The PDK used here is ASAP7 with modified .lib files: the timing, capacitance and power values were changed, while the .lef, .gds and wire RC files are unchanged. All results below are for the modified .lib, and differ from what the original PDK gives.

[src/rtl/alu_pipe_pkg.sv]
// Shared types for the pipelined ALU: operation encoding and payload helpers.
package alu_types;

  // Operation encoding (3 bits).
  typedef enum logic [2:0] {
    OP_NOP = 3'd0,
    OP_ADD = 3'd1,
    OP_SUB = 3'd2,
    OP_MUL = 3'd3,
    OP_AND = 3'd4,
    OP_OR  = 3'd5,
    OP_XOR = 3'd6,
    OP_SHL = 3'd7
  } operation_t;

  localparam int OP_W = $bits(operation_t);

  // Width of a packed result payload {out, flag, op} for a given operand width.
  function automatic int result_bits(input int width);
    return 2 * width + 1 + OP_W;
  endfunction

endpackage

[src/rtl/alu_out_fifo.sv]
// Synchronous FIFO holding finished ALU results. The head entry is presented
// combinationally; an empty FIFO presents all zeros.
module alu_out_fifo
  import alu_types::*;
#(
  parameter int DW    = 8,
  parameter int DEPTH = 4
) (
  input  logic                       clk,
  input  logic                       rst_n,
  input  logic                       push,
  input  logic [DW-1:0]              push_data,
  input  logic                       pop,
  output logic [DW-1:0]              head_data,
  output logic [$clog2(DEPTH+1)-1:0] count,
  output logic                       empty,
  output logic                       full
);

  localparam int PW = (DEPTH > 1) ? $clog2(DEPTH) : 1;
  localparam int CW = $clog2(DEPTH + 1);

  logic [DW-1:0] mem [DEPTH];
  logic [PW-1:0] wr_ptr_q;
  logic [PW-1:0] rd_ptr_q;
  logic [CW-1:0] count_q;

  logic do_push;
  logic do_pop;

  assign empty   = (count_q == '0);
  assign full    = (count_q == CW'(DEPTH));
  assign do_pop  = pop && !empty;
  assign do_push = push;
  assign count   = count_q;

  // Head of queue, zero while empty so nothing stale is ever visible.
  assign head_data = empty ? '0 : mem[rd_ptr_q];

  // Pointers and occupancy; wrap is explicit so DEPTH need not be a power of two.
  // NOTE: sequential state is updated with non-blocking assignments so every
  // flop samples the pre-edge values regardless of statement order.
  always_ff @(posedge clk or negedge rst_n) begin
    if (!rst_n) begin
      wr_ptr_q <= '0;
      rd_ptr_q <= '0;
      count_q  <= '0;
    end else begin
      if (do_push) begin
        wr_ptr_q <= (wr_ptr_q == PW'(DEPTH - 1)) ? '0 : wr_ptr_q + PW'(1);
      end
      if (do_pop) begin
        rd_ptr_q <= (rd_ptr_q == PW'(DEPTH - 1)) ? '0 : rd_ptr_q + PW'(1);
      end
      case ({do_push, do_pop})
        2'b10:   count_q <= count_q + CW'(1);
        2'b01:   count_q <= count_q - CW'(1);
        default: count_q <= count_q;
      endcase
    end
  end

  // Storage write port.
  // NOTE: the storage array has no reset; occupancy is tracked by count_q and
  // empty entries are masked at the output, so clearing it would only cost area.
  always_ff @(posedge clk) begin
    if (do_push) begin
      mem[wr_ptr_q] <= push_data;
    end
  end

  // Credits upstream must make a push into a full FIFO impossible unless the
  // head leaves on the same edge.
  assert property (@(posedge clk) disable iff (!rst_n) !(push && full && !pop));

endmodule

[src/rtl/alu_pipe.sv]
// Pipelined, credit-protected ALU: fixed STAGES-cycle latency, in-order
// results, 2*WIDTH-bit output plus carry/borrow/overflow flag.
module alu_pipe
  import alu_types::*;
#(
  parameter int WIDTH      = 6,
  parameter int STAGES     = 2,
  parameter int FIFO_DEPTH = 4
) (
  input  logic               clk,
  input  logic               rst,
  input  operation_t         op_in,
  input  logic [WIDTH-1:0]   a_in,
  input  logic [WIDTH-1:0]   b_in,
  input  logic               in_valid,
  output logic               in_ready,
  output logic [2*WIDTH-1:0] out,
  output logic               out_flag,
  output operation_t         out_op,
  output logic               out_valid,
  input  logic               out_ready,
  output logic               busy
);

  localparam int UW = $clog2(FIFO_DEPTH + 1);
  localparam int RW = result_bits(WIDTH);

  // Payload carried down the pipe and stored in the FIFO. Declared here
  // because its width follows the WIDTH parameter.
  typedef struct packed {
    logic [2*WIDTH-1:0] out;
    logic               flag;
    operation_t         op;
  } result_t;

  // Full ALU evaluation of one request.
  function automatic result_t alu_eval(input operation_t op,
                                       input logic [WIDTH-1:0] a,
                                       input logic [WIDTH-1:0] b);
    logic [2*WIDTH-1:0] a2;
    logic [2*WIDTH-1:0] b2;
    logic [2*WIDTH-1:0] r;
    logic [WIDTH:0]     d;
    logic               f;
    result_t            res;
    a2 = {{WIDTH{1'b0}}, a};
    b2 = {{WIDTH{1'b0}}, b};
    r  = '0;
    d  = '0;
    f  = 1'b0;
    case (op)
      OP_ADD: begin
        r = a2 + b2;
        f = r[WIDTH];
      end
      OP_SUB: begin
        d = {1'b0, a} - {1'b0, b};
        r = {{(WIDTH-1){1'b0}}, d};
        f = (a < b);
      end
      OP_MUL: begin
        r = a2 * b2;
        f = |r[2*WIDTH-1:WIDTH];
      end
      OP_AND: r = {{WIDTH{1'b0}}, a & b};
      OP_OR:  r = {{WIDTH{1'b0}}, a | b};
      OP_XOR: r = {{WIDTH{1'b0}}, a ^ b};
      OP_SHL: begin
        r = (int'(b) >= 2 * WIDTH) ? '0 : (a2 << b);
        f = |r[2*WIDTH-1:WIDTH];
      end
      default: begin
        r = '0;
        f = 1'b0;
      end
    endcase
    res.out  = r;
    res.flag = f;
    res.op   = op;
    return res;
  endfunction

  logic            ready_en_q;
  logic [UW-1:0]   used_q;
  logic            accept;
  logic            pop;
  logic [STAGES-1:0] vld_q;
  result_t         pipe_q [STAGES];
  result_t         head;
  logic [RW-1:0]   head_bits;
  logic [$clog2(FIFO_DEPTH+1)-1:0] fifo_count;
  logic            fifo_empty;
  logic            fifo_full;

  assign in_ready  = ready_en_q && (used_q < UW'(FIFO_DEPTH));
  assign accept    = in_valid && in_ready;
  assign out_valid = !fifo_empty;
  assign pop       = out_valid && out_ready;
  assign busy      = (used_q != '0);

  // Hold off requests until the first edge after reset release.
  always_ff @(posedge clk or negedge rst) begin
    if (!rst) begin
      ready_en_q <= 1'b0;
    end else begin
      ready_en_q <= 1'b1;
    end
  end

  // Credit counter: one credit per request from acceptance until its result pops.
  always_ff @(posedge clk or negedge rst) begin
    if (!rst) begin
      used_q <= '0;
    end else begin
      case ({accept, pop})
        2'b10:   used_q <= used_q + UW'(1);
        2'b01:   used_q <= used_q - UW'(1);
        default: used_q <= used_q;
      endcase
    end
  end

  // Valid bits of the stall-free pipeline.
  always_ff @(posedge clk or negedge rst) begin
    if (!rst) begin
      vld_q <= '0;
    end else begin
      vld_q[0] <= accept;
      for (int i = 1; i < STAGES; i++) begin
        vld_q[i] <= vld_q[i-1];
      end
    end
  end

  // Pipeline payload; the result is computed on entry and carried unchanged.
  always_ff @(posedge clk) begin
    pipe_q[0] <= alu_eval(op_in, a_in, b_in);
    for (int i = 1; i < STAGES; i++) begin
      pipe_q[i] <= pipe_q[i-1];
    end
  end

  alu_out_fifo #(
    .DW    (RW),
    .DEPTH (FIFO_DEPTH)
  ) u_out_fifo (
    .clk       (clk),
    .rst_n     (rst),
    .push      (vld_q[STAGES-1]),
    .push_data (pipe_q[STAGES-1]),
    .pop       (pop),
    .head_data (head_bits),
    .count     (fifo_count),
    .empty     (fifo_empty),
    .full      (fifo_full)
  );

  assign head     = result_t'(head_bits);
  assign out      = head.out;
  assign out_flag = head.flag;
  assign out_op   = head.op;

endmodule
[config.mk]
export PLATFORM = asap7
export DESIGN_NAME = alu_pipe
export DESIGN_NICKNAME = d
export VERILOG_FILES = /design/src/rtl/alu_pipe_pkg.sv /design/src/rtl/alu_out_fifo.sv /design/src/rtl/alu_pipe.sv
export SDC_FILE = /design/constraint.sdc
export NUM_CORES = 1
export LEC_CHECK = 0
export BC_NLDM_LIB_FILES = /design/modified/asap7sc7p5t_AO_RVT_FF_nldm_211120.lib /design/modified/asap7sc7p5t_INVBUF_RVT_FF_nldm_220122.lib /design/modified/asap7sc7p5t_OA_RVT_FF_nldm_211120.lib /design/modified/asap7sc7p5t_SIMPLE_RVT_FF_nldm_211120.lib /design/modified/asap7sc7p5t_SEQ_RVT_FF_nldm_220123.lib
export BUFFER_PORTS_ARGS = -buffer_cell BUFx2_ASAP7_75t_R
export CAP_MARGIN = 20
export CORE_MARGIN = 0.75
export CORE_UTILIZATION = 60
export CORNER = BC
export CTS_CLUSTER_SIZE = 16
export DETAILED_ROUTE_END_ITERATION = 8
export GPL_ROUTABILITY_DRIVEN = 0
export MAX_ROUTING_LAYER = M5
export PLACE_DENSITY = 0.84
export SYNTH_ARGS = -nofsm -noshare
export SYNTH_HDL_FRONTEND = slang
export SYNTH_SLANG_ARGS = --single-unit
[constraint.sdc]
# times in ps, capacitances in fF
create_clock -name clk -period 430 [get_ports clk]
set_input_delay 43 -clock clk [delete_from_list [all_inputs] [get_ports clk]]
set_output_delay 43 -clock clk [all_outputs]
set_load 0.5 [all_outputs]
[asap7_excerpts/config.mk]
# From asap7/config.mk (excerpt)
# The design's config.mk overrides what is set with ?=.
export DONT_USE_CELLS          = *x1p*_ASAP7* *xp*_ASAP7*
export DONT_USE_CELLS          += SDF* ICG*
export PLACE_DENSITY ?= 0.60
export MIN_ROUTING_LAYER       ?= M2
export MIN_CLK_ROUTING_LAYER   ?= M4
export MAX_ROUTING_LAYER       ?= M7
[asap7_excerpts/tech.lef]
# From asap7/lef/asap7_tech_1x_201209.lef (excerpt)
LAYER M2
  TYPE ROUTING ;
  DIRECTION HORIZONTAL ;
  WIDTH 0.018 ;
  PITCH 0.045 0.036 ;
END M2
LAYER M3
  TYPE ROUTING ;
  DIRECTION VERTICAL ;
  PITCH 0.036 ;
  WIDTH 0.018 ;
END M3
LAYER M4
  TYPE ROUTING ;
  DIRECTION HORIZONTAL ;
  PITCH 0.048 ;
  WIDTH 0.024 ;
END M4
LAYER M5
  TYPE ROUTING ;
  DIRECTION VERTICAL ;
  PITCH 0.048 ;
  WIDTH 0.024 ;
END M5
LAYER M6
  TYPE ROUTING ;
  DIRECTION HORIZONTAL ;
  PITCH 0.064 ;
  WIDTH 0.032 ;
END M6
LAYER M7
  TYPE ROUTING ;
  DIRECTION VERTICAL ;
  PITCH 0.064 ;
  WIDTH 0.032 ;
  TYPE ROUTING ;
  DIRECTION VERTICAL ;
END M7
# From asap7/lef/asap7sc7p5t_28_R_1x_220121a.lef (excerpt)
SITE asap7sc7p5t
  CLASS CORE ;
  SIZE 0.054 BY 0.270 ;
END asap7sc7p5t
[asap7_excerpts/setRC.tcl]
# From asap7/setRC.tcl (excerpt)
# kohm/um and fF/um, for estimates until the routed wires are extracted.
set_layer_rc -layer M2 -resistance 4.62311E-02 -capacitance 1.84542E-01
set_layer_rc -layer M3 -resistance 3.63251E-02 -capacitance 1.53955E-01
set_layer_rc -layer M4 -resistance 2.03083E-02 -capacitance 1.89434E-01
set_layer_rc -layer M5 -resistance 1.93005E-02 -capacitance 1.71593E-01
set_layer_rc -layer M6 -resistance 1.18619E-02 -capacitance 1.76146E-01
set_layer_rc -layer M7 -resistance 1.25311E-02 -capacitance 1.47030E-01
set_wire_rc -signal -resistance 3.23151E-02 -capacitance 1.73323E-01
set_wire_rc -clock -resistance 5.13971E-02 -capacitance 1.44549E-01
[asap7_excerpts/modified/cells.lib]
/* modified .lib (not the original values) */
/* An excerpt, not the whole library; the values are the modified ones that the flow read. It holds,
   for a selection of cell families, the type with the most total area after synthesis of the first
   run. Some cells of the worst setup path after synthesis of the first run are included. Delay
   tables are given for some arcs of that path, cut to the rows and columns near its slews and
   loads. Of an arc's conditions, only those that set its delay on the path are kept. The other
   tables are samples, cut to their first index points. Units and nominal conditions, the same in
   each file, are given once. Other cells, attributes and tables are omitted. */
/* /design/modified/asap7sc7p5t_AO_RVT_FF_nldm_211120.lib (modified) */
library (asap7sc7p5t_AO_RVT_FF_nldm_211120) {
  delay_model : table_lookup;
  capacitive_load_unit (1,ff);
  leakage_power_unit : "1pW";
  time_unit : "1ps";
  voltage_unit : "1V";
  input_threshold_pct_fall : 50;
  input_threshold_pct_rise : 50;
  nom_voltage : 0.77;
  output_threshold_pct_fall : 50;
  output_threshold_pct_rise : 50;
  slew_lower_threshold_pct_fall : 10;
  slew_lower_threshold_pct_rise : 10;
  slew_upper_threshold_pct_fall : 90;
  slew_upper_threshold_pct_rise : 90;
  lu_table_template (delay_template_7x7_x1) {
    variable_1 : input_net_transition;
    variable_2 : total_output_net_capacitance;
  }
  cell (AO32x1_ASAP7_75t_R) {
    area : 0.11664;
    pin (Y) {
      direction : output;
      function : "(A1 * A2 * A3) + (B1 * B2)";
      timing () {
        related_pin : "B1";
        timing_sense : positive_unate;
        timing_type : combinational;
        when : "(A1 * A2 * !A3 * B2)";
        cell_fall (delay_template_7x7_x1) {
          index_1 ("5, 10");
          index_2 ("0.72, 1.44, 2.88");
          values ( \
            "11.6457, 13.0343, 15.3793", \
            "12.3894, 13.7929, 16.1273" \
          );
        }
      }
    }
    pin (A1) {
      direction : input;
      capacitance : 0.400272;
    }
    pin (A2) {
      direction : input;
      capacitance : 0.338211;
    }
    pin (A3) {
      direction : input;
      capacitance : 0.372563;
    }
    pin (B1) {
      direction : input;
      capacitance : 0.349854;
    }
    pin (B2) {
      direction : input;
      capacitance : 0.319024;
    }
  }
  cell (AOI21x1_ASAP7_75t_R) {
    area : 0.11664;
    leakage_power () {
      value : 179.36;
    }
    pin (Y) {
      direction : output;
      function : "(!A1 * !B) + (!A2 * !B)";
    }
    pin (A1) {
      direction : input;
      capacitance : 0.892649;
    }
    pin (A2) {
      direction : input;
      capacitance : 0.784634;
    }
    pin (B) {
      direction : input;
      capacitance : 0.893966;
    }
  }
}
/* /design/modified/asap7sc7p5t_INVBUF_RVT_FF_nldm_220122.lib (modified) */
library (asap7sc7p5t_INVBUF_RVT_FF_nldm_211120) {
  lu_table_template (delay_template_7x7_x1) {
    variable_1 : input_net_transition;
    variable_2 : total_output_net_capacitance;
  }
  cell (BUFx2_ASAP7_75t_R) {
    area : 0.0729;
    leakage_power () {
      value : 99.1556;
    }
    pin (Y) {
      direction : output;
      function : "A";
      timing () {
        related_pin : "A";
        timing_sense : positive_unate;
        timing_type : combinational;
        cell_fall (delay_template_7x7_x1) {
          index_1 ("5, 10");
          index_2 ("1.44, 2.88, 5.76");
          values ( \
            "10.1803, 11.8602, 14.76", \
            "11.4251, 13.1063, 15.9838" \
          );
        }
      }
    }
    pin (A) {
      direction : input;
      capacitance : 0.421241;
    }
  }
  cell (INVx1_ASAP7_75t_R) {
    area : 0.04374;
    leakage_power () {
      value : 36.204;
    }
    pin (Y) {
      direction : output;
      function : "!A";
      timing () {
        related_pin : "A";
        timing_sense : negative_unate;
        timing_type : combinational;
        cell_fall (delay_template_7x7_x1) {
          index_1 ("10, 20, 40");
          index_2 ("1.44, 2.88");
          values ( \
            "4.28582, 6.13964", \
            "5.48651, 7.75381", \
            "7.02902, 10.0949" \
          );
        }
      }
    }
    pin (A) {
      direction : input;
      capacitance : 0.670042;
    }
  }
}
/* /design/modified/asap7sc7p5t_OA_RVT_FF_nldm_211120.lib (modified) */
library (asap7sc7p5t_OA_RVT_FF_nldm_211120) {
  lu_table_template (delay_template_7x7_x1) {
    variable_1 : input_net_transition;
    variable_2 : total_output_net_capacitance;
  }
  power_lut_template (power_template_7x7_x1) {
    variable_1 : input_transition_time;
    variable_2 : total_output_net_capacitance;
  }
  cell (OA21x2_ASAP7_75t_R) {
    area : 0.10206;
    leakage_power () {
      value : 253.361;
    }
    pin (Y) {
      direction : output;
      function : "(A1 * B) + (A2 * B)";
      internal_power () {
        related_pin : "B";
        when : "(!A1 * A2)";
        rise_power (power_template_7x7_x1) {
          index_1 ("5, 10, 20");
          index_2 ("1.44, 2.88, 5.76");
          values ( \
            "0.298485, 0.312298, 0.327691", \
            "0.290374, 0.303271, 0.319482", \
            "0.283836, 0.293065, 0.29875" \
          );
        }
      }
    }
    pin (A1) {
      direction : input;
      capacitance : 0.43285;
    }
    pin (A2) {
      direction : input;
      capacitance : 0.453943;
    }
    pin (B) {
      direction : input;
      capacitance : 0.445425;
    }
  }
  cell (OA31x2_ASAP7_75t_R) {
    area : 0.2187;
    pin (Y) {
      direction : output;
      function : "(A1 * B1) + (A2 * B1) + (A3 * B1)";
      timing () {
        related_pin : "B1";
        timing_sense : positive_unate;
        timing_type : combinational;
        when : "(A1 * !A2 * !A3)";
        cell_rise (delay_template_7x7_x1) {
          index_1 ("5, 10");
          index_2 ("1.44, 2.88, 5.76");
          values ( \
            "14.8212, 16.7814, 20.046", \
            "15.5322, 17.4807, 20.7479" \
          );
        }
      }
    }
    pin (A1) {
      direction : input;
      capacitance : 0.683801;
    }
    pin (A2) {
      direction : input;
      capacitance : 0.686816;
    }
    pin (A3) {
      direction : input;
      capacitance : 0.811083;
    }
    pin (B1) {
      direction : input;
      capacitance : 0.389315;
    }
  }
}
/* /design/modified/asap7sc7p5t_SIMPLE_RVT_FF_nldm_211120.lib (modified) */
library (asap7sc7p5t_SIMPLE_RVT_FF_nldm_250407) {
  lu_table_template (delay_template_7x7) {
    variable_1 : input_net_transition;
    variable_2 : total_output_net_capacitance;
  }
  power_lut_template (power_template_7x7) {
    variable_1 : input_transition_time;
    variable_2 : total_output_net_capacitance;
  }
  cell (AND2x2_ASAP7_75t_R) {
    area : 0.08748;
    cell_leakage_power : 152.62;
    leakage_power () {
      value : 152.62;
    }
    pin (Y) {
      direction : output;
      function : "(A * B)";
      timing () {
        related_pin : "B";
        timing_sense : positive_unate;
        timing_type : combinational;
        cell_rise (delay_template_7x7) {
          index_1 ("5, 10, 20");
          index_2 ("1.44, 2.88");
          values ( \
            "9.89577, 11.6035", \
            "10.885, 12.5854", \
            "12.6983, 14.3978" \
          );
        }
      }
    }
    pin (A) {
      direction : input;
      capacitance : 0.565527;
    }
    pin (B) {
      direction : input;
      capacitance : 0.577011;
    }
  }
  cell (FAx1_ASAP7_75t_R) {
    area : 0.20412;
    cell_leakage_power : 349.032;
    leakage_power () {
      value : 349.032;
    }
    pin (CON) {
      direction : output;
      function : "(!A * !B) + (!A * !CI) + (!B * !CI)";
    }
    pin (SN) {
      direction : output;
      function : "(A * B * !CI) + (A * !B * CI) + (!A * B * CI) + (!A * !B * !CI)";
      timing () {
        related_pin : "CON";
        timing_sense : negative_unate;
        timing_type : combinational_rise;
        when : "(!A * !B * CI)";
        cell_rise (delay_template_7x7) {
          index_1 ("5, 10, 20");
          index_2 ("0.72, 1.44, 2.88");
          values ( \
            "4.93868, 6.63213, 9.93053", \
            "5.88841, 7.58805, 10.9102", \
            "7.56486, 9.5285, 12.8822" \
          );
        }
      }
    }
    pin (A) {
      direction : input;
      capacitance : 1.67549;
    }
    pin (B) {
      direction : input;
      capacitance : 1.83842;
    }
    pin (CI) {
      direction : input;
      capacitance : 1.35406;
    }
  }
  cell (NAND2x1_ASAP7_75t_R) {
    area : 0.08748;
    cell_leakage_power : 117.567;
    leakage_power () {
      value : 117.567;
    }
    pin (Y) {
      direction : output;
      function : "(!A) + (!B)";
      timing () {
        related_pin : "A";
        timing_sense : negative_unate;
        timing_type : combinational;
        cell_rise (delay_template_7x7) {
          index_1 ("5, 10");
          index_2 ("0.72, 1.44, 2.88");
          values ( \
            "6.04885, 7.61062, 10.6465", \
            "7.3273, 8.8984, 11.9549" \
          );
        }
      }
      internal_power () {
        related_pin : "B";
        rise_power (power_template_7x7) {
          index_1 ("5, 10");
          index_2 ("0.72, 1.44, 2.88");
          values ( \
            "0.287481, 0.31431, 0.338857", \
            "0.2622, 0.285476, 0.31255" \
          );
        }
      }
    }
    pin (A) {
      direction : input;
      capacitance : 0.992662;
    }
    pin (B) {
      direction : input;
      capacitance : 0.994106;
    }
  }
  cell (NOR2x1_ASAP7_75t_R) {
    area : 0.08748;
    cell_leakage_power : 100.92;
    leakage_power () {
      value : 100.92;
    }
    pin (Y) {
      direction : output;
      function : "(!A * !B)";
      timing () {
        related_pin : "A";
        timing_sense : negative_unate;
        timing_type : combinational;
        cell_rise (delay_template_7x7) {
          index_1 ("5, 10");
          index_2 ("0.72, 1.44, 2.88");
          values ( \
            "4.59917, 5.87965, 8.38411", \
            "5.42528, 6.74663, 9.26362" \
          );
        }
      }
    }
    pin (A) {
      direction : input;
      capacitance : 1.07855;
    }
    pin (B) {
      direction : input;
      capacitance : 1.09315;
    }
  }
  cell (OR2x2_ASAP7_75t_R) {
    area : 0.08748;
    pin (Y) {
      direction : output;
      function : "(A) + (B)";
      timing () {
        related_pin : "B";
        timing_sense : positive_unate;
        timing_type : combinational;
        cell_rise (delay_template_7x7) {
          index_1 ("20, 40, 80, 160");
          index_2 ("1.44, 2.88");
          values ( \
            "12.1171, 13.7103", \
            "14.7446, 16.3807", \
            "18.2037, 19.9173", \
            "22.6292, 24.5283" \
          );
        }
      }
    }
    pin (A) {
      direction : input;
      capacitance : 0.424848;
    }
    pin (B) {
      direction : input;
      capacitance : 0.423311;
    }
  }
  cell (OR3x1_ASAP7_75t_R) {
    area : 0.08748;
    cell_leakage_power : 163.815;
    leakage_power () {
      value : 163.815;
    }
    pin (Y) {
      direction : output;
      function : "(A) + (B) + (C)";
    }
    pin (A) {
      direction : input;
      capacitance : 0.483734;
    }
    pin (B) {
      direction : input;
      capacitance : 0.453758;
    }
    pin (C) {
      direction : input;
      capacitance : 0.478238;
    }
  }
  cell (TIEHIx1_ASAP7_75t_R) {
    area : 0.04374;
    cell_leakage_power : 1.06376;
    leakage_power () {
      value : 1.06376;
    }
    pin (H) {
      direction : output;
      function : "1";
    }
  }
  cell (XNOR2x2_ASAP7_75t_R) {
    area : 0.16038;
    cell_leakage_power : 328.797;
    leakage_power () {
      value : 328.797;
    }
    pin (Y) {
      direction : output;
      function : "(A * B) + (!A * !B)";
      timing () {
        related_pin : "A";
        timing_sense : negative_unate;
        timing_type : combinational;
        when : "!B";
        cell_fall (delay_template_7x7) {
          index_1 ("5, 10");
          index_2 ("1.44, 2.88");
          values ( \
            "13.1718, 14.5641", \
            "13.9566, 15.348" \
          );
        }
      }
    }
    pin (A) {
      direction : input;
      capacitance : 1.09306;
    }
    pin (B) {
      direction : input;
      capacitance : 1.02448;
    }
  }
}
/* /design/modified/asap7sc7p5t_SEQ_RVT_FF_nldm_220123.lib (modified) */
library (asap7sc7p5t_SEQ_RVT_FF_nldm_220123) {
  lu_table_template (delay_template_7x7) {
    variable_1 : input_net_transition;
    variable_2 : total_output_net_capacitance;
  }
  power_lut_template (passive_power_template_7x1) {
    variable_1 : input_transition_time;
  }
  cell (DFFHQNx1_ASAP7_75t_R) {
    area : 0.2916;
    leakage_power () {
      value : 192.893;
    }
    pin (QN) {
      direction : output;
      function : "IQN";
      timing () {
        related_pin : "CLK";
        timing_sense : non_unate;
        timing_type : rising_edge;
        cell_rise (delay_template_7x7) {
          index_1 ("5, 10, 20");
          index_2 ("0.72, 1.44, 2.88");
          values ( \
            "19.9154, 21.8809, 25.0944", \
            "20.8434, 22.7854, 26.0026", \
            "22.3561, 24.3227, 27.5357" \
          );
        }
      }
    }
    pin (CLK) {
      direction : input;
      capacitance : 0.51157;
      internal_power () {
        when : "(!D * !QN)";
        fall_power (passive_power_template_7x1) {
          index_1 ("5, 10, 20");
          values ( \
            "0.781034, 0.774729, 0.769118" \
          );
        }
      }
    }
    pin (D) {
      direction : input;
      capacitance : 0.608923;
    }
    ff (IQN,IQNN) {
      clocked_on : "CLK";
      next_state : "!D";
    }
  }
}
The following results are with the modified .lib, not the original.
**Yosys cells after proc, flatten, opt, wreduce, memory -nomap -nowiden**

Memory sizes are Yosys's and may differ from the RTL's.
Cells that the tools add are included.

- Add/subtract/negate cells: 8
- Multipliers: 1
- Magnitude comparators: 3
- Equality and inequality tests: 13
- Shift-type cells: 1
- Muxes and demuxes: 10
- Bitwise gates (word level): 3
- Reduce and logical (&&, ||, !) cells: 11

Operators by type and width:

| operator | count |
|---|---|
| 12-bit case mux with 7 select lines | 1 |
| 16-bit 2-to-1 mux | 1 |
| 3-bit == test (second input constant) | 4 |
| 6-bit by 6-bit multiplier with 12-bit output | 1 |
| 12-bit 2-to-1 mux | 1 |
| 3-bit case mux with 2 select lines | 2 |
| 6-bit OR reduction | 2 |
| 6-bit by 6-bit left shift with 12-bit output | 1 |
| 2-bit == test (second input constant) | 4 |
| 6-bit by 6-bit adder with 7-bit output | 1 |
| 6-bit by 6-bit subtractor with 7-bit output | 1 |
| 3-bit by 1-bit adder with 3-bit output (second input constant) | 2 |
| 6-bit AND | 1 |
| 3-bit by 2-bit == test with 1-bit output (second input constant) | 2 |
| 6-bit by 4-bit greater-or-equal comparator with 1-bit output (second input constant) | 1 |
| 6-bit < comparator | 1 |
| 6-bit bitwise OR | 1 |
| 3-bit by 1-bit subtractor with 3-bit output (second input constant) | 2 |
| 6-bit bitwise XOR | 1 |
| 2-bit by 1-bit adder with 2-bit output (second input constant) | 2 |
| 2-bit by 1-bit == test with 1-bit output (second input constant) | 2 |
| 1-bit logical AND | 4 |
| 2-bit 2-to-1 mux | 2 |
| 1-bit case mux with 4 select lines | 1 |
| 7 further kinds | 9 |

- Register bits: 13
- Memory bits (writable): 96
- Bits of input ports: 19
- Output and inout bits: 19
- Memories: 2

Memories:

| memory | words | width | rd ports | clocked after memory_dff | write ports | line | RTL |
|---|---|---|---|---|---|---|---|
| u_out_fifo.mem | 4 | 16 | 1 | 0 | 1 | alu_out_fifo.sv:23 | `logic [DW-1:0] mem [DEPTH];` |
| pipe_q | 2 | 16 | 2 | 0 | 2 | alu_pipe.sv:88 | `result_t pipe_q [STAGES];` |

**Logic depth before layout (Yosys ltp)**

Gate-level depths: netlist of the first run.

- Depth in word-level cells: 6
- Depth in mapped cells: 18
- Depth with buffers taken out: 15

**Hierarchy**

From an unflattened synthesis of the first run, not the netlist that was laid out.

- Cell total of the unflattened synthesis: 801
- Area total of the unflattened synthesis: 98.925 µm²

By module, submodules not included:

| module | times used | cells each | area an instance (µm²) |
|---|---|---|---|
| alu_pipe | 1 | 426 | 50.111 |
| alu_out_fifo | 1 | 375 | 48.814 |

**Least setup slack after synthesis of the first run**

OpenSTA, ideal clock, no wires.

- Kind: input port to flip-flop
- Start: input b_in[3]
- End: memory pipe_q[0][3] (netlist name)
- Setup time: 4.3 ps
- Arrival: 261.6 ps
- Required time: 425.7 ps
- Slack: 164.1 ps
- Cell stages on the path: 16
- Buffers on the path: 3
- Cell sequence: BUFx2 BUFx2 AND2x2 FAx1 INVx1 FAx1 INVx1 FAx1 OR2x2 OA31x2 AND2x2 XNOR2x2 AO32x1 BUFx2 AO21x1 OR4x1

RTL lines:

| element | line | RTL |
|---|---|---|
| start, declared | alu_pipe.sv:14 | `input logic [WIDTH-1:0] b_in,` |
| end, declared | alu_pipe.sv:88 |  |

**Final worst setup path of the first run**

- Start: register u_out_fifo.rd_ptr_q[0]
- End: output out[6]

- Word-level cells in the longest chain between the ends: 2

Ends and longest elaborated chain:

| element | line | RTL |
|---|---|---|
| start, declared | alu_out_fifo.sv:25 | `logic [PW-1:0] rd_ptr_q;` |
| start signal, assigned | alu_out_fifo.sv:53 | `rd_ptr_q <= (rd_ptr_q == PW'(DEPTH - 1)) ? '0 : rd_ptr_q + PW'(1);` |
| memory 4 x 16 bit | n/a |  |
| 16-bit 2-to-1 mux | alu_out_fifo.sv:38 | `assign head_data = empty ? '0 : mem[rd_ptr_q];` |
| end, declared | alu_pipe.sv:17 | `output logic [2*WIDTH-1:0] out,` |

Every way passes these cells.

**Use of the excerpt's cells after synthesis of the first run**

Instances and area:

| cell | count | area (µm²) |
|---|---|---|
| DFFHQNx1 | 96 | 27.994 |
| NAND2x1 | 82 | 7.173 |
| OA21x2 | 57 | 5.817 |
| AND2x2 | 66 | 5.774 |
| FAx1 | 23 | 4.695 |
| INVx1 | 104 | 4.549 |
| XNOR2x2 | 25 | 4.010 |
| AOI21x1 | 33 | 3.849 |
| BUFx2 | 52 | 3.791 |
| NOR2x1 | 12 | 1.050 |
| OR3x1 | 11 | 0.962 |
| AO32x1 | 5 | 0.583 |
| OR2x2 | 5 | 0.437 |
| OA31x2 | 1 | 0.219 |
| TIEHIx1 | 1 | 0.044 |
| other types (24) | 180 | 24.742 |
| total | 753 | 95.689 |

**Worst setup path after synthesis of the first run, arc by arc**

OpenSTA, ideal clock, no wires.

- Kind: input port to flip-flop
- Arrival at the input port: 43.0 ps

Arc by arc:

| cell | arc | transitions | input transition (ps) | fanout | load (fF) | arc delay (ps) |
|---|---|---|---|---|---|---|
| BUFx2 | A->Y | rise->rise | 0.0 | 7 | 5.18 | 12.8 |
| BUFx2 | A->Y | rise->rise | 13.9 | 10 | 6.49 | 17.4 |
| AND2x2 | B->Y | rise->rise | 16.9 | 1 | 1.35 | 12.0 |
| FAx1 | CI->CON | rise->fall | 5.7 | 2 | 1.76 | 9.2 |
| FAx1 | CON->SN | fall->rise | 15.6 | 1 | 0.67 | 6.7 |
| INVx1 | A->Y | rise->fall | 14.4 | 1 | 1.84 | 5.4 |
| FAx1 | B->CON | fall->rise | 6.7 | 2 | 2.13 | 13.5 |
| FAx1 | CON->SN | rise->fall | 23.3 | 1 | 0.67 | 6.6 |
| INVx1 | A->Y | fall->rise | 11.0 | 1 | 1.35 | 4.7 |
| FAx1 | CI->SN | rise->rise | 6.0 | 5 | 3.50 | 35.0 |
| OR2x2 | B->Y | rise->rise | 42.0 | 1 | 0.39 | 13.7 |
| OA31x2 | B1->Y | rise->rise | 4.1 | 2 | 1.46 | 14.7 |
| AND2x2 | B->Y | rise->rise | 7.0 | 1 | 1.09 | 9.9 |
| XNOR2x2 | A->Y | rise->fall | 5.0 | 1 | 0.35 | 12.1 |
| AO32x1 | B1->Y | fall->fall | 3.2 | 1 | 0.42 | 10.8 |
| BUFx2 | A->Y | fall->fall | 4.2 | 2 | 1.06 | 9.5 |
| AO21x1 | B->Y | fall->fall | 4.6 | 1 | 0.45 | 8.0 |
| OR4x1 | C->Y | fall->fall | 3.4 | 1 | 0.61 | 16.5 |

- Arrival: 261.6 ps
- Required time: 425.7 ps
- Slack: 164.1 ps

The following results are with the modified .lib, not the original.
==> impl_results.md, run 1 <==
* Mapped Area at 95.7 sq um
* Hold WS at 10.3 ps
* Die Y at roughly 14 um
* Async set-reset flop share out of synthesis at a little under an eighth
* Routed WL at 1610 um
* Worst Setup Start Kind: register
* Total power draw at 2.04 mW
* Layout Cells excl Fill at 855
* GRT Overall Usage at 13.6%
* Worst slew pin tran at 137 ps
* Max Root-Sink Buffers at 2
* Share of layout cells above drive strength 1 at 36.4%
* Root buffer cell: BUFx4
* Slew HR at 57.2%
* IO Pins at 38
* Hold Vio Cnt, Final at 0
* Routed M3 length at 882 um
* Seq/Total Area, Yosys at 34.4%
* DRT iter0 DRCs at ~160
* Post-CTS Setup Inserts at 0
* Routed M4 length at 122 um
* HP Class: in2async
* Period minus WS final at 229 ps
* Via count at 6103
* Placed Area at 97.6 sq um
* DIE AREA at roughly 200 sq um
* Area leader, netlist: DFFHQNx1
* Synth top area cells: DFFHQNx1, NAND2x1, OA21x2
* Clock-pin slew on the worst setup and hold paths at 19 ps
* Placed Instances at approximately 840
* N_diodes at 0
* Rows at 46
* Peak Freq at 4.36 GHz
* Buffers on Ports at 37
* Via density at 7.14
* Initial Util at 61.2%
* Largest net degree at the start of global routing at 36
* ANT nets after route at 0
* CTS tree: done
* Post-synth cell types at 39
* Ys Warns at 1
* PD cells at approximately 21000 nW/um^2
* Number of hold buffers added after CTS at 0
* Area growth syn-to-layout at 3.93%
* DIE WIDTH at 14.1 um
* Routed length per instance at 1.88 um
* Worst vdd ir at about 4.6 mV
* R2R depth at 3
* Skew final at 3.74 ps
* Endpoints failing setup at 0
* Unrepaired setup endpoints after global routing: no
* Worst Path Arrival at approximately 190 ps
* Final instance area at 99.5 sq um
* Grt ovf at 0
* H-tree depth reported by CTS at 3
* Vias in the first global route at between 5000 and 6000
* First-pass DRT Iterations at 4
* Final worst path period share at a little over half
* Ys flop type: DFFHQNx1
* Leakage power at 109 nW
* Max layer used: M5
* Fin. max-slew vios at 0
* Filler cell count at around 770
* Average size of a mapped cell at ~0.13 sq um
* First-pass GRT wire length at 2700 um
* Num CTS Buffers at 9
* WL M2 at 561 um
* Status: finished, final reports clean
* Setup Crit Path Kind: reg2out
* Critical path peak fanout at 35
* Post-detail-place hpwl at 1210 um
* Share of the synthesized area in the top cell type at between 20% and 30%
* Sink Count at about 110
* Cell count after synthesis at 753
* Post-Route Setup TNS at 0 ps
* FF+latch count, synth at 109
* Nets at 800
* Core Area at 156 sq um
* Max_cap viols at 0
* Worst EP required at 387 ps
* Worst skew pair latency at 36 ps
* Crit path capture type: primary output
* DRC viols at 0
* Post-cts gate resize count at 0
==> sequential cells by signal (all words and copies together) (netlist names) <==
| register | count |
|---|---|
| u_out_fifo.count | 3 |
| u_out_fifo.rd_ptr_q | 2 |
| vld_q | 2 |
| u_out_fifo.mem | 64 |
| used_q | 3 |
| pipe_q | 32 |
| ready_en_q | 1 |
| u_out_fifo.wr_ptr_q | 2 |
==> cells by family (layout without fill, tap and decap cells) <==
kind of cell | count (synthesis) | in the layout | share of synthesized area, %
buffers and inverters | 161 | 158 | 9.33
and+or+nand+nor | 215 | 215 | 20.2
DFF | 109 | 109 | 34.4
xor gates and xnor gates | 40 | 40 | 6.73
AOI/OAI and AO/OA | 195 | 195 | 23.2
adders and majority gates | 32 | 32 | 6.14
other | 1 | 14 | 0.0457
==> final cells by class <==
class / instances / area [sq um] / area share (%)
tie cells: 14 / 0.612 / 0.616
well taps: 92 / 2.68 / 2.70
flip-flops and latches: 109 / 32.9 / 33.1
repair buffers: 38 / 3.02 / 3.03
clock buffers: 12 / 1.27 / 1.28
multi-input cells: 482 / 53.8 / 54.1
clock inverters: 4 / 0.598 / 0.601
inverters: 104 / 4.55 / 4.57
==> where the power goes <==
| part | total (mW) | switching (mW) | internal (mW) | leakage (nW) |
|---|---|---|---|---|
| combinational | 0.975 | 0.282 | 0.693 | 87.5 |
| clock | 0.260 | 0.125 | 0.135 | 1.44 |
| sequential | 0.805 | 0.120 | 0.685 | 20.5 |
| total | 2.04 | 0.527 | 1.51 | 109 |
==> placed cells by master (no fill, tap or decap), drive strengths merged, types with 7 or more instances in the layout <==
master     synthesis  final
INV              104    107
DFFHQN            96     96
NAND2             82     82
AND2              69     69
OA21              57     57
BUF               57     50
OA211             40     40
AOI21             33     33
XNOR2             27     27
AND3              24     24
AO21              24     24
FA                23     23
TIEHI              1     14
XOR2              13     13
DFFASRHQN         13     13
NOR2              12     12
OR3               11     11
MAJ                9      9
AO221              9      9
OAI21              7      7
==> worst paths after layout <==
check,start,end,slack [ps]
max in group asynchronous,rst,u_out_fifo.wr_ptr_q[1],409
setup / recovery,u_out_fifo.rd_ptr_q[0],out[6],201
hold / removal,rst,used_q[2],10
hold reg to reg,pipe_q[0][5],pipe_q[0][21],13
min in group clk,pipe_q[0][5],pipe_q[0][21],13
setup reg to reg,vld_q[1],u_out_fifo.mem[1][1],275
==> through the flow <==
step           setup WS, ps  utilization (%)
4_1_cts                 203             63.6
3_3_place_gp            168             62.2
6_report                201             63.6
2_1_floorplan           164                -
5_1_grt                 196             63.6
3_5_place_dp            165             62.4
==> cell usage after synthesis, drive strengths merged, types with 12 or more instances <==
library cell,n
INV,104
DFFHQN,96
NAND2,82
AND2,69
BUF,57
OA21,57
OA211,40
AOI21,33
XNOR2,27
AND3,24
AO21,24
FA,23
DFFASRHQN,13
XOR2,13
NOR2,12
==> worst max-delay path: stages, from the launching register on <==
cell	delay [ps]
DFFASRHQNx1	63
BUFx16f	26
NAND2x1	13
OA211x2	14
OA21x2	10
BUFx2	9
==> per-layer routing <==
metal	vias to the layer above	global-route usage [%]
M1	2406	-
M2	3334	21.8
M3	330	23.9
M4	33	1.69
M5	0	2.74
M6	0	-
M7	-	-
Power figures use the tool's default switching activity.
==> run 2: changes to the inputs <==
CORE_UTILIZATION = 56   (was 60)
PLACE_DENSITY = 0.83   (was 0.84)
clock period = 190 ps   (was 430 ps; I/O delays follow)
The following results are with the modified .lib, not the original.
==> impl_results.md, run 2 (synthesized netlist as in run 1, its figures left out) <==
* Critical path peak fanout at 5 (-86%)
* Multi-input logic area at 54.0 sq um (+0.43%)
* Peak Freq at 5.61 GHz
* Num CTS Buffers at 9 (unchanged)
* Routed WL at 1720 um (+7.1%)
* Unrepaired setup endpoints after global routing: no
* Core Area at 169 sq um (+7.9%)
* Hold Vio Cnt, Final at 0 (unchanged)
* Post-cts gate resize count at 0 (unchanged)
* N_diodes at 0 (unchanged)
* Worst Setup Start Kind: input pin
* Sink Count at 109 (unchanged)
* Status: finished, final reports clean
* H-tree depth reported by CTS at 3 (unchanged)
* Largest regs: u_out_fifo.mem: 64 flops, pipe_q: 32 flops
* Worst Path Arrival at 212 ps (+26 ps)
* Largest net degree at the start of global routing at 33 (-8.3%)
* RR Startpoint: vld_q[1]
* DRT iter0 DRCs at 194 (+18%)
* Post-detail-place hpwl at 1320 um (+9.0%)
* Endpoints failing setup at 0 (unchanged)
* Grt ovf at 0 (unchanged)
* Max reg flops at 64 (unchanged)
* Post-Route Setup TNS at 0 ps (unchanged)
* HP Class: in2reg
* Worst vdd ir at 10.3 mV (+130%)
* DIE AREA at 212 sq um (+6.4%)
* Worst reg2reg path endpoint: u_out_fifo.mem[3][10]
* Leakage power at 116 nW (+6.0%)
* Nets at 875 (+9.4%)
* Fin. max-slew vios at 0 (unchanged)
* CTS tree: done
* ANT nets after route at 0 (unchanged)
* Via count at 6534 (+7.1%)
* Hold path startpoint: op_in[1]
* Root buffer cell: BUFx4
* Setup Crit Path Kind: in2reg
* Filler cell count at 802 (+4.7%)
* Clock-pin slew on the worst setup and hold paths at 18 ps (about the same)
* Worst skew pair latency at 36 ps (about the same)
* Max Root-Sink Buffers at 2 (unchanged)
* WL M2 at 580 um (+3.4%)
* Slew HR at 76.7% (+19 points)
* Die Y at 14.6 um (+3.1%)
* Via density at 7.00 (-2.0%)
* DIE WIDTH at 14.6 um (+3.1%)
* Worst EP required at 224 ps (-163 ps)
* Biggest register: u_out_fifo.mem
* Most common cell after layout, fill and taps aside: INVx1
* PD cells at 44300 nW/um^2 (+120%)
* Setup ws final at 11.9 ps (-189 ps)
* Crit path capture type: register
* Period minus WS final at 178 ps
* R2R setup slack at 63 ps (-212 ps)
* IO Pins at 38 (unchanged)
* Rows at 48 (+4.3%)
* Hold worst-path end: pipe_q[0][1]
* Worst slack at placement at -26.3 ps (-191 ps)
* Hold path cells at 2
* Skew final at 3.21 ps (-0.527 ps)
* Most frequent cells in the layout: INVx1, DFFHQNx1, NAND2x1
* FF/Latch Area at 32.9 sq um (unchanged)
* Routed M3 length at 961 um (+9.0%)
* Initial Util at 56.7% (-4.5 points)
* Final worst path period share at approximately 94%
* Area growth syn-to-layout at 11.1%
* Worst slew pin tran at 74.7 ps (-62.1 ps)
* R2R depth at 4 (+1)
* First-pass DRT Iterations at 5 (+1)
* Vias in the first global route at 6237 (+5.0%)
* Max_cap viols at 0 (unchanged)
* Routed length per instance at 1.84 um (-2.0%)
* First-pass GRT wire length at 2830 um (+4.6%)
* GRT Overall Usage at 13.2% (-0.36 points)
* Buffers on Ports at 37 (unchanged)
* Routed M4 length at 140 um (+15%)
* Share of layout cells above drive strength 1 at 42.1% (+5.7 points)
* DRC viols at 0 (unchanged)
run 2: cell types whose count changed in the layout (fill, tap and decap cells not counted), sizes merged:
cell,before,now
BUF,50,122
INV,107,109
CKINVDC,1,2
run 2: cell type report:
| type | count | share of cell area, % |
|---|---|---|
| Tie cell | 14 | 0.576 |
| Clock buffer | 9 | 0.864 |
| Sequential cell | 109 | 31.0 |
| Inverter | 104 | 4.28 |
| Clock inverter | 7 | 0.974 |
| Timing Repair Buffer | 113 | 8.90 |
| Tap cell | 96 | 2.63 |
| Multi-Input combinational cell | 482 | 50.8 |
run 2: critical path, stage by stage:
cell     delay, ps
BUFx2           11
BUFx3           10
AND2x2          10
FAx1            16
INVx1            6
FAx1            17
INVx1            6
FAx1            28
FAx1            14
INVx1            5
AO221x1         14
AND2x2          10
XNOR2x2          9
AO32x1          13
AO21x1           9
OR4x1           15
run 2: power by group:
part	leakage [nW]	switching (mW)	internal (mW)	total, mW
Combinational	94.3	0.681	1.69	2.37
Sequential	20.5	0.255	1.55	1.81
Clock	1.27	0.292	0.242	0.534
run 2: worst max-delay path by stage:
stage | startpoint | endpoint | depth (start not counted)
floorplan | b_in[5] | pipe_q[0][3] | 16
global placement | a_in[2] | pipe_q[0][3] | 16
detailed placement | a_in[3] | pipe_q[0][3] | 15
CTS | a_in[3] | pipe_q[0][3] | 15
global route | a_in[3] | pipe_q[0][3] | 15
finish | a_in[2] | pipe_q[0][3] | 16
run 2: routing by layer:
| metal | share of wire (%) | GRT usage (%) |
|---|---|---|
| M4 | 8.1 | 1.56 |
| M7 | 0 | - |
| M5 | 2.3 | 2.86 |
| M6 | 0 | - |
| M2 | 34 | 20.7 |
| M3 | 56 | 23.8 |
run 2: per-stage QoR:
| stage | power (mW) | hold slack [ps] | cells | util [%] | cell area [sq um] |
|---|---|---|---|---|---|
| finish | 4.71 | 2.92 | 934 | 63.0 | 106 |
| global route | 4.84 | 1.15 | 934 | 63.0 | 106 |
| CTS | 4.72 | 2.26 | 934 | 63.0 | 106 |
| detailed placement | 4.21 | 15.8 | 910 | 61.5 | 104 |
| global placement | 4.16 | 15.7 | 910 | 61.5 | 104 |
| floorplan | 3.79 | 9.03 | 766 | - | 97.9 |
run 2: timing repair:
| action | CTS | global route |
|---|---|---|
| setup endpoints to repair | 0 | 0 |
| setup buffers | 0 | 0 |
| hold buffers | 8 | 0 |
| endpoints found under the hold margin | 17 | 0 |
==> run 3: changes to the inputs <==
CORE_MARGIN = not set   (was 0.75)
CORE_UTILIZATION = 45   (was 56)
PLACE_DENSITY = 0.7   (was 0.83)
The following results are with the modified .lib, not the original.
==> impl_results.md, run 3 (synthesized netlist as in run 1, its figures left out) <==
* Status: finished, final reports clean
* Largest regs: u_out_fifo.mem: 64 flops, pipe_q: 32 flops
* Worst Setup Start Kind: input pin
* Most frequent cells in the layout: INVx1, DFFHQNx1, NAND2x1
* DRT iter0 DRCs at 128 (-34%)
* Net Switching at 1.19 mW (-3.2%)
* Post-detail-place hpwl at 1280 um (-3.6%)
* Worst skew pair latency at 36 ps (about the same)
* Root buffer cell: BUFx4
* Finished Core Util at 51.4% (-12 points)
* Filler cell count at 1049 (+31%)
* H-tree depth reported by CTS at 3 (unchanged)
* Most common cell after layout, fill and taps aside: INVx1
* Clock Power Share at 12.2% (+0.9 points)
* Comb power frac at 50.4% (about the same)
* DIE WIDTH at 16.6 um (+14%)
* R2R setup slack at 72 ps (+9 ps)
* Worst slack at placement at -24.7 ps (+1.55 ps)
* Max Root-Sink Buffers at 2 (unchanged)
* Critical path peak fanout at 5 (unchanged)
* Crit path capture type: register
* Cell-internal power at 3.54 mW (+1.6%)
* Routed WL at 1670 um (-3.2%)
* GRT Overall Usage at 9.70% (-3.5 points)
* Setup Crit Path Kind: in2reg
* HP Class: in2async
* Endpoints failing setup at 0 (unchanged)
* Via density at 6.68 (-4.6%)
* Worst EP required at 223 ps (about the same)
* Buffers on Ports at 37 (unchanged)
* DRC viols at 0 (unchanged)
* Max reg flops at 64 (unchanged)
* Rows at 53 (+10%)
* Worst vdd ir at 12.8 mV (+24%)
* Sequential Power Share at 37.4% (-0.9 points)
* N_diodes at 0 (unchanged)
* Largest net degree at the start of global routing at 38 (+15%)
* Sink Count at 109 (unchanged)
* Vias in the first global route at 5843 (-6.3%)
* CTS tree: done
* Worst slew pin tran at 77.9 ps (+3.16 ps)
* Routed length per instance at 1.76 um (-4.5%)
* Setup ws final at 12.8 ps (+0.936 ps)
* Crit path from: b_in[2]
* Slew HR at 75.7% (-0.99 points)
* Clock-pin slew on the worst setup and hold paths at 18 ps (about the same)
* ANT nets after route at 0 (unchanged)
* Worst Path Arrival at 210 ps (-2 ps)
* Num CTS Buffers at 9 (unchanged)
* First-pass GRT wire length at 2750 um (-2.7%)
* Via count at 6323 (-3.2%)
* Fin. max-slew vios at 0 (unchanged)
* First-pass DRT Iterations at 4 (-1)
* Die Y at 16.6 um (+14%)
* Unrepaired setup endpoints after global routing: no
* RR Startpoint: u_out_fifo.wr_ptr_q[0]
* IO Pins at 38 (unchanged)
* Switching Fraction at 25.1% (-0.91 points)
* PD cells at 44300 nW/um^2 (about the same)
* Grt ovf at 0 (unchanged)
* Skew final at 2.98 ps (-0.232 ps)
* Biggest register: u_out_fifo.mem
* Core Area at 208 sq um (+23%)
* Hold Vio Cnt, Final at 0 (unchanged)
* Final worst path period share at 93.3% (-0.49 points)
* Peak Freq at 5.64 GHz (+0.53%)
* Period minus WS final at 177 ps (-0.936 ps)
* Area growth syn-to-layout at 11.6%
* Max_cap viols at 0 (unchanged)
* Nets at 878 (+0.34%)
* Initial Util at 46.0% (-11 points)
* Leakage power at 117 nW (+0.43%)
* Share of layout cells above drive strength 1 at 42.3% (+0.21 points)
* DIE AREA at 275 sq um (+30%)
## run 3: cell types whose count changed in the layout (fill, tap and decap cells not counted)
cell,before,now
INVx2,3,1
INVx4,1,2
CKINVDCx6p67,2,0
BUFx8,0,1
BUFx5,0,1
BUFx3,64,67
CKINVDCx5p33,0,1
## run 3: worst max-delay path: stages
cell and delay, ps:
BUFx2 11, BUFx3 10, AND2x2 10, FAx1 16, INVx1 5, FAx1 16, INVx1 5, FAx1 28
FAx1 14, INVx1 5, AO221x1 13, AND2x2 10, XNOR2x2 9, AO32x1 13, AO21x1 9, OR4x1 14
## run 3: area by class of cell
type                            instances  area, sq um  share of cell area (%)
Timing Repair Buffer                  116         9.72                    9.11
Tap cell                              106         3.09                    2.89
Sequential cell                       109         32.9                    30.8
Multi-Input combinational cell        482         54.0                    50.6
Tie cell                               14        0.612                   0.574
Clock inverter                          5        0.627                   0.587
Inverter                              104         4.55                    4.26
Clock buffer                           11         1.21                    1.13
## run 3: final timing paths
check                                       end  cells past startpoint
max in group asynchronous              vld_q[1]                      3
min                                  ready_en_q                      3
min in group clk                       vld_q[0]                      3
min reg2reg                       pipe_q[0][24]                      1
max                                pipe_q[0][3]                     16
max reg2reg                u_out_fifo.mem[1][9]                      4
## run 3: power by group through the flow
stage / Clock, mW / Sequential [mW] / Combinational, mW
final: 0.578 / 1.77 / 2.38
after global routing: 0.606 / 1.79 / 2.48
after CTS: 0.584 / 1.77 / 2.40
after detailed placement: 0 / 1.81 / 2.39
after global placement: 0 / 1.81 / 2.37
after floorplan: 0 / 1.77 / 2.02
## run 3: what timing repair did
action,CTS,global route
endpoints found under the setup margin,0,0
setup buffers,0,0
resized for setup,0,0
hold buffers,8,0
hold endpoints to repair,17,0
## run 3: stage by stage
step           cells  total power [mW]  hold WS [ps]  area, sq um  TNS [ps]
6_report         947              4.73          2.90          107         0
4_1_cts          947              4.75          2.97          107         0
2_1_floorplan    766              3.79          9.03         97.9     -80.6
3_5_place_dp     923              4.20          15.7          104     -91.0
3_3_place_gp     923              4.18          15.7          104     -78.1
5_1_grt          947              4.88          2.98          107         0
## run 3: per-layer routing
layer | part of all wire (%) | vias to the layer above | global-route usage (%) | wire, um
M4 | 6.3 | 31 | 1.11 | 105
M5 | 1.9 | 0 | 1.79 | 32
M2 | 41 | 3457 | 17.6 | 675
M1 | - | 2562 | - | -
M7 | 0 | - | - | 0
M6 | 0 | 0 | - | 0
M3 | 51 | 273 | 15.6 | 853
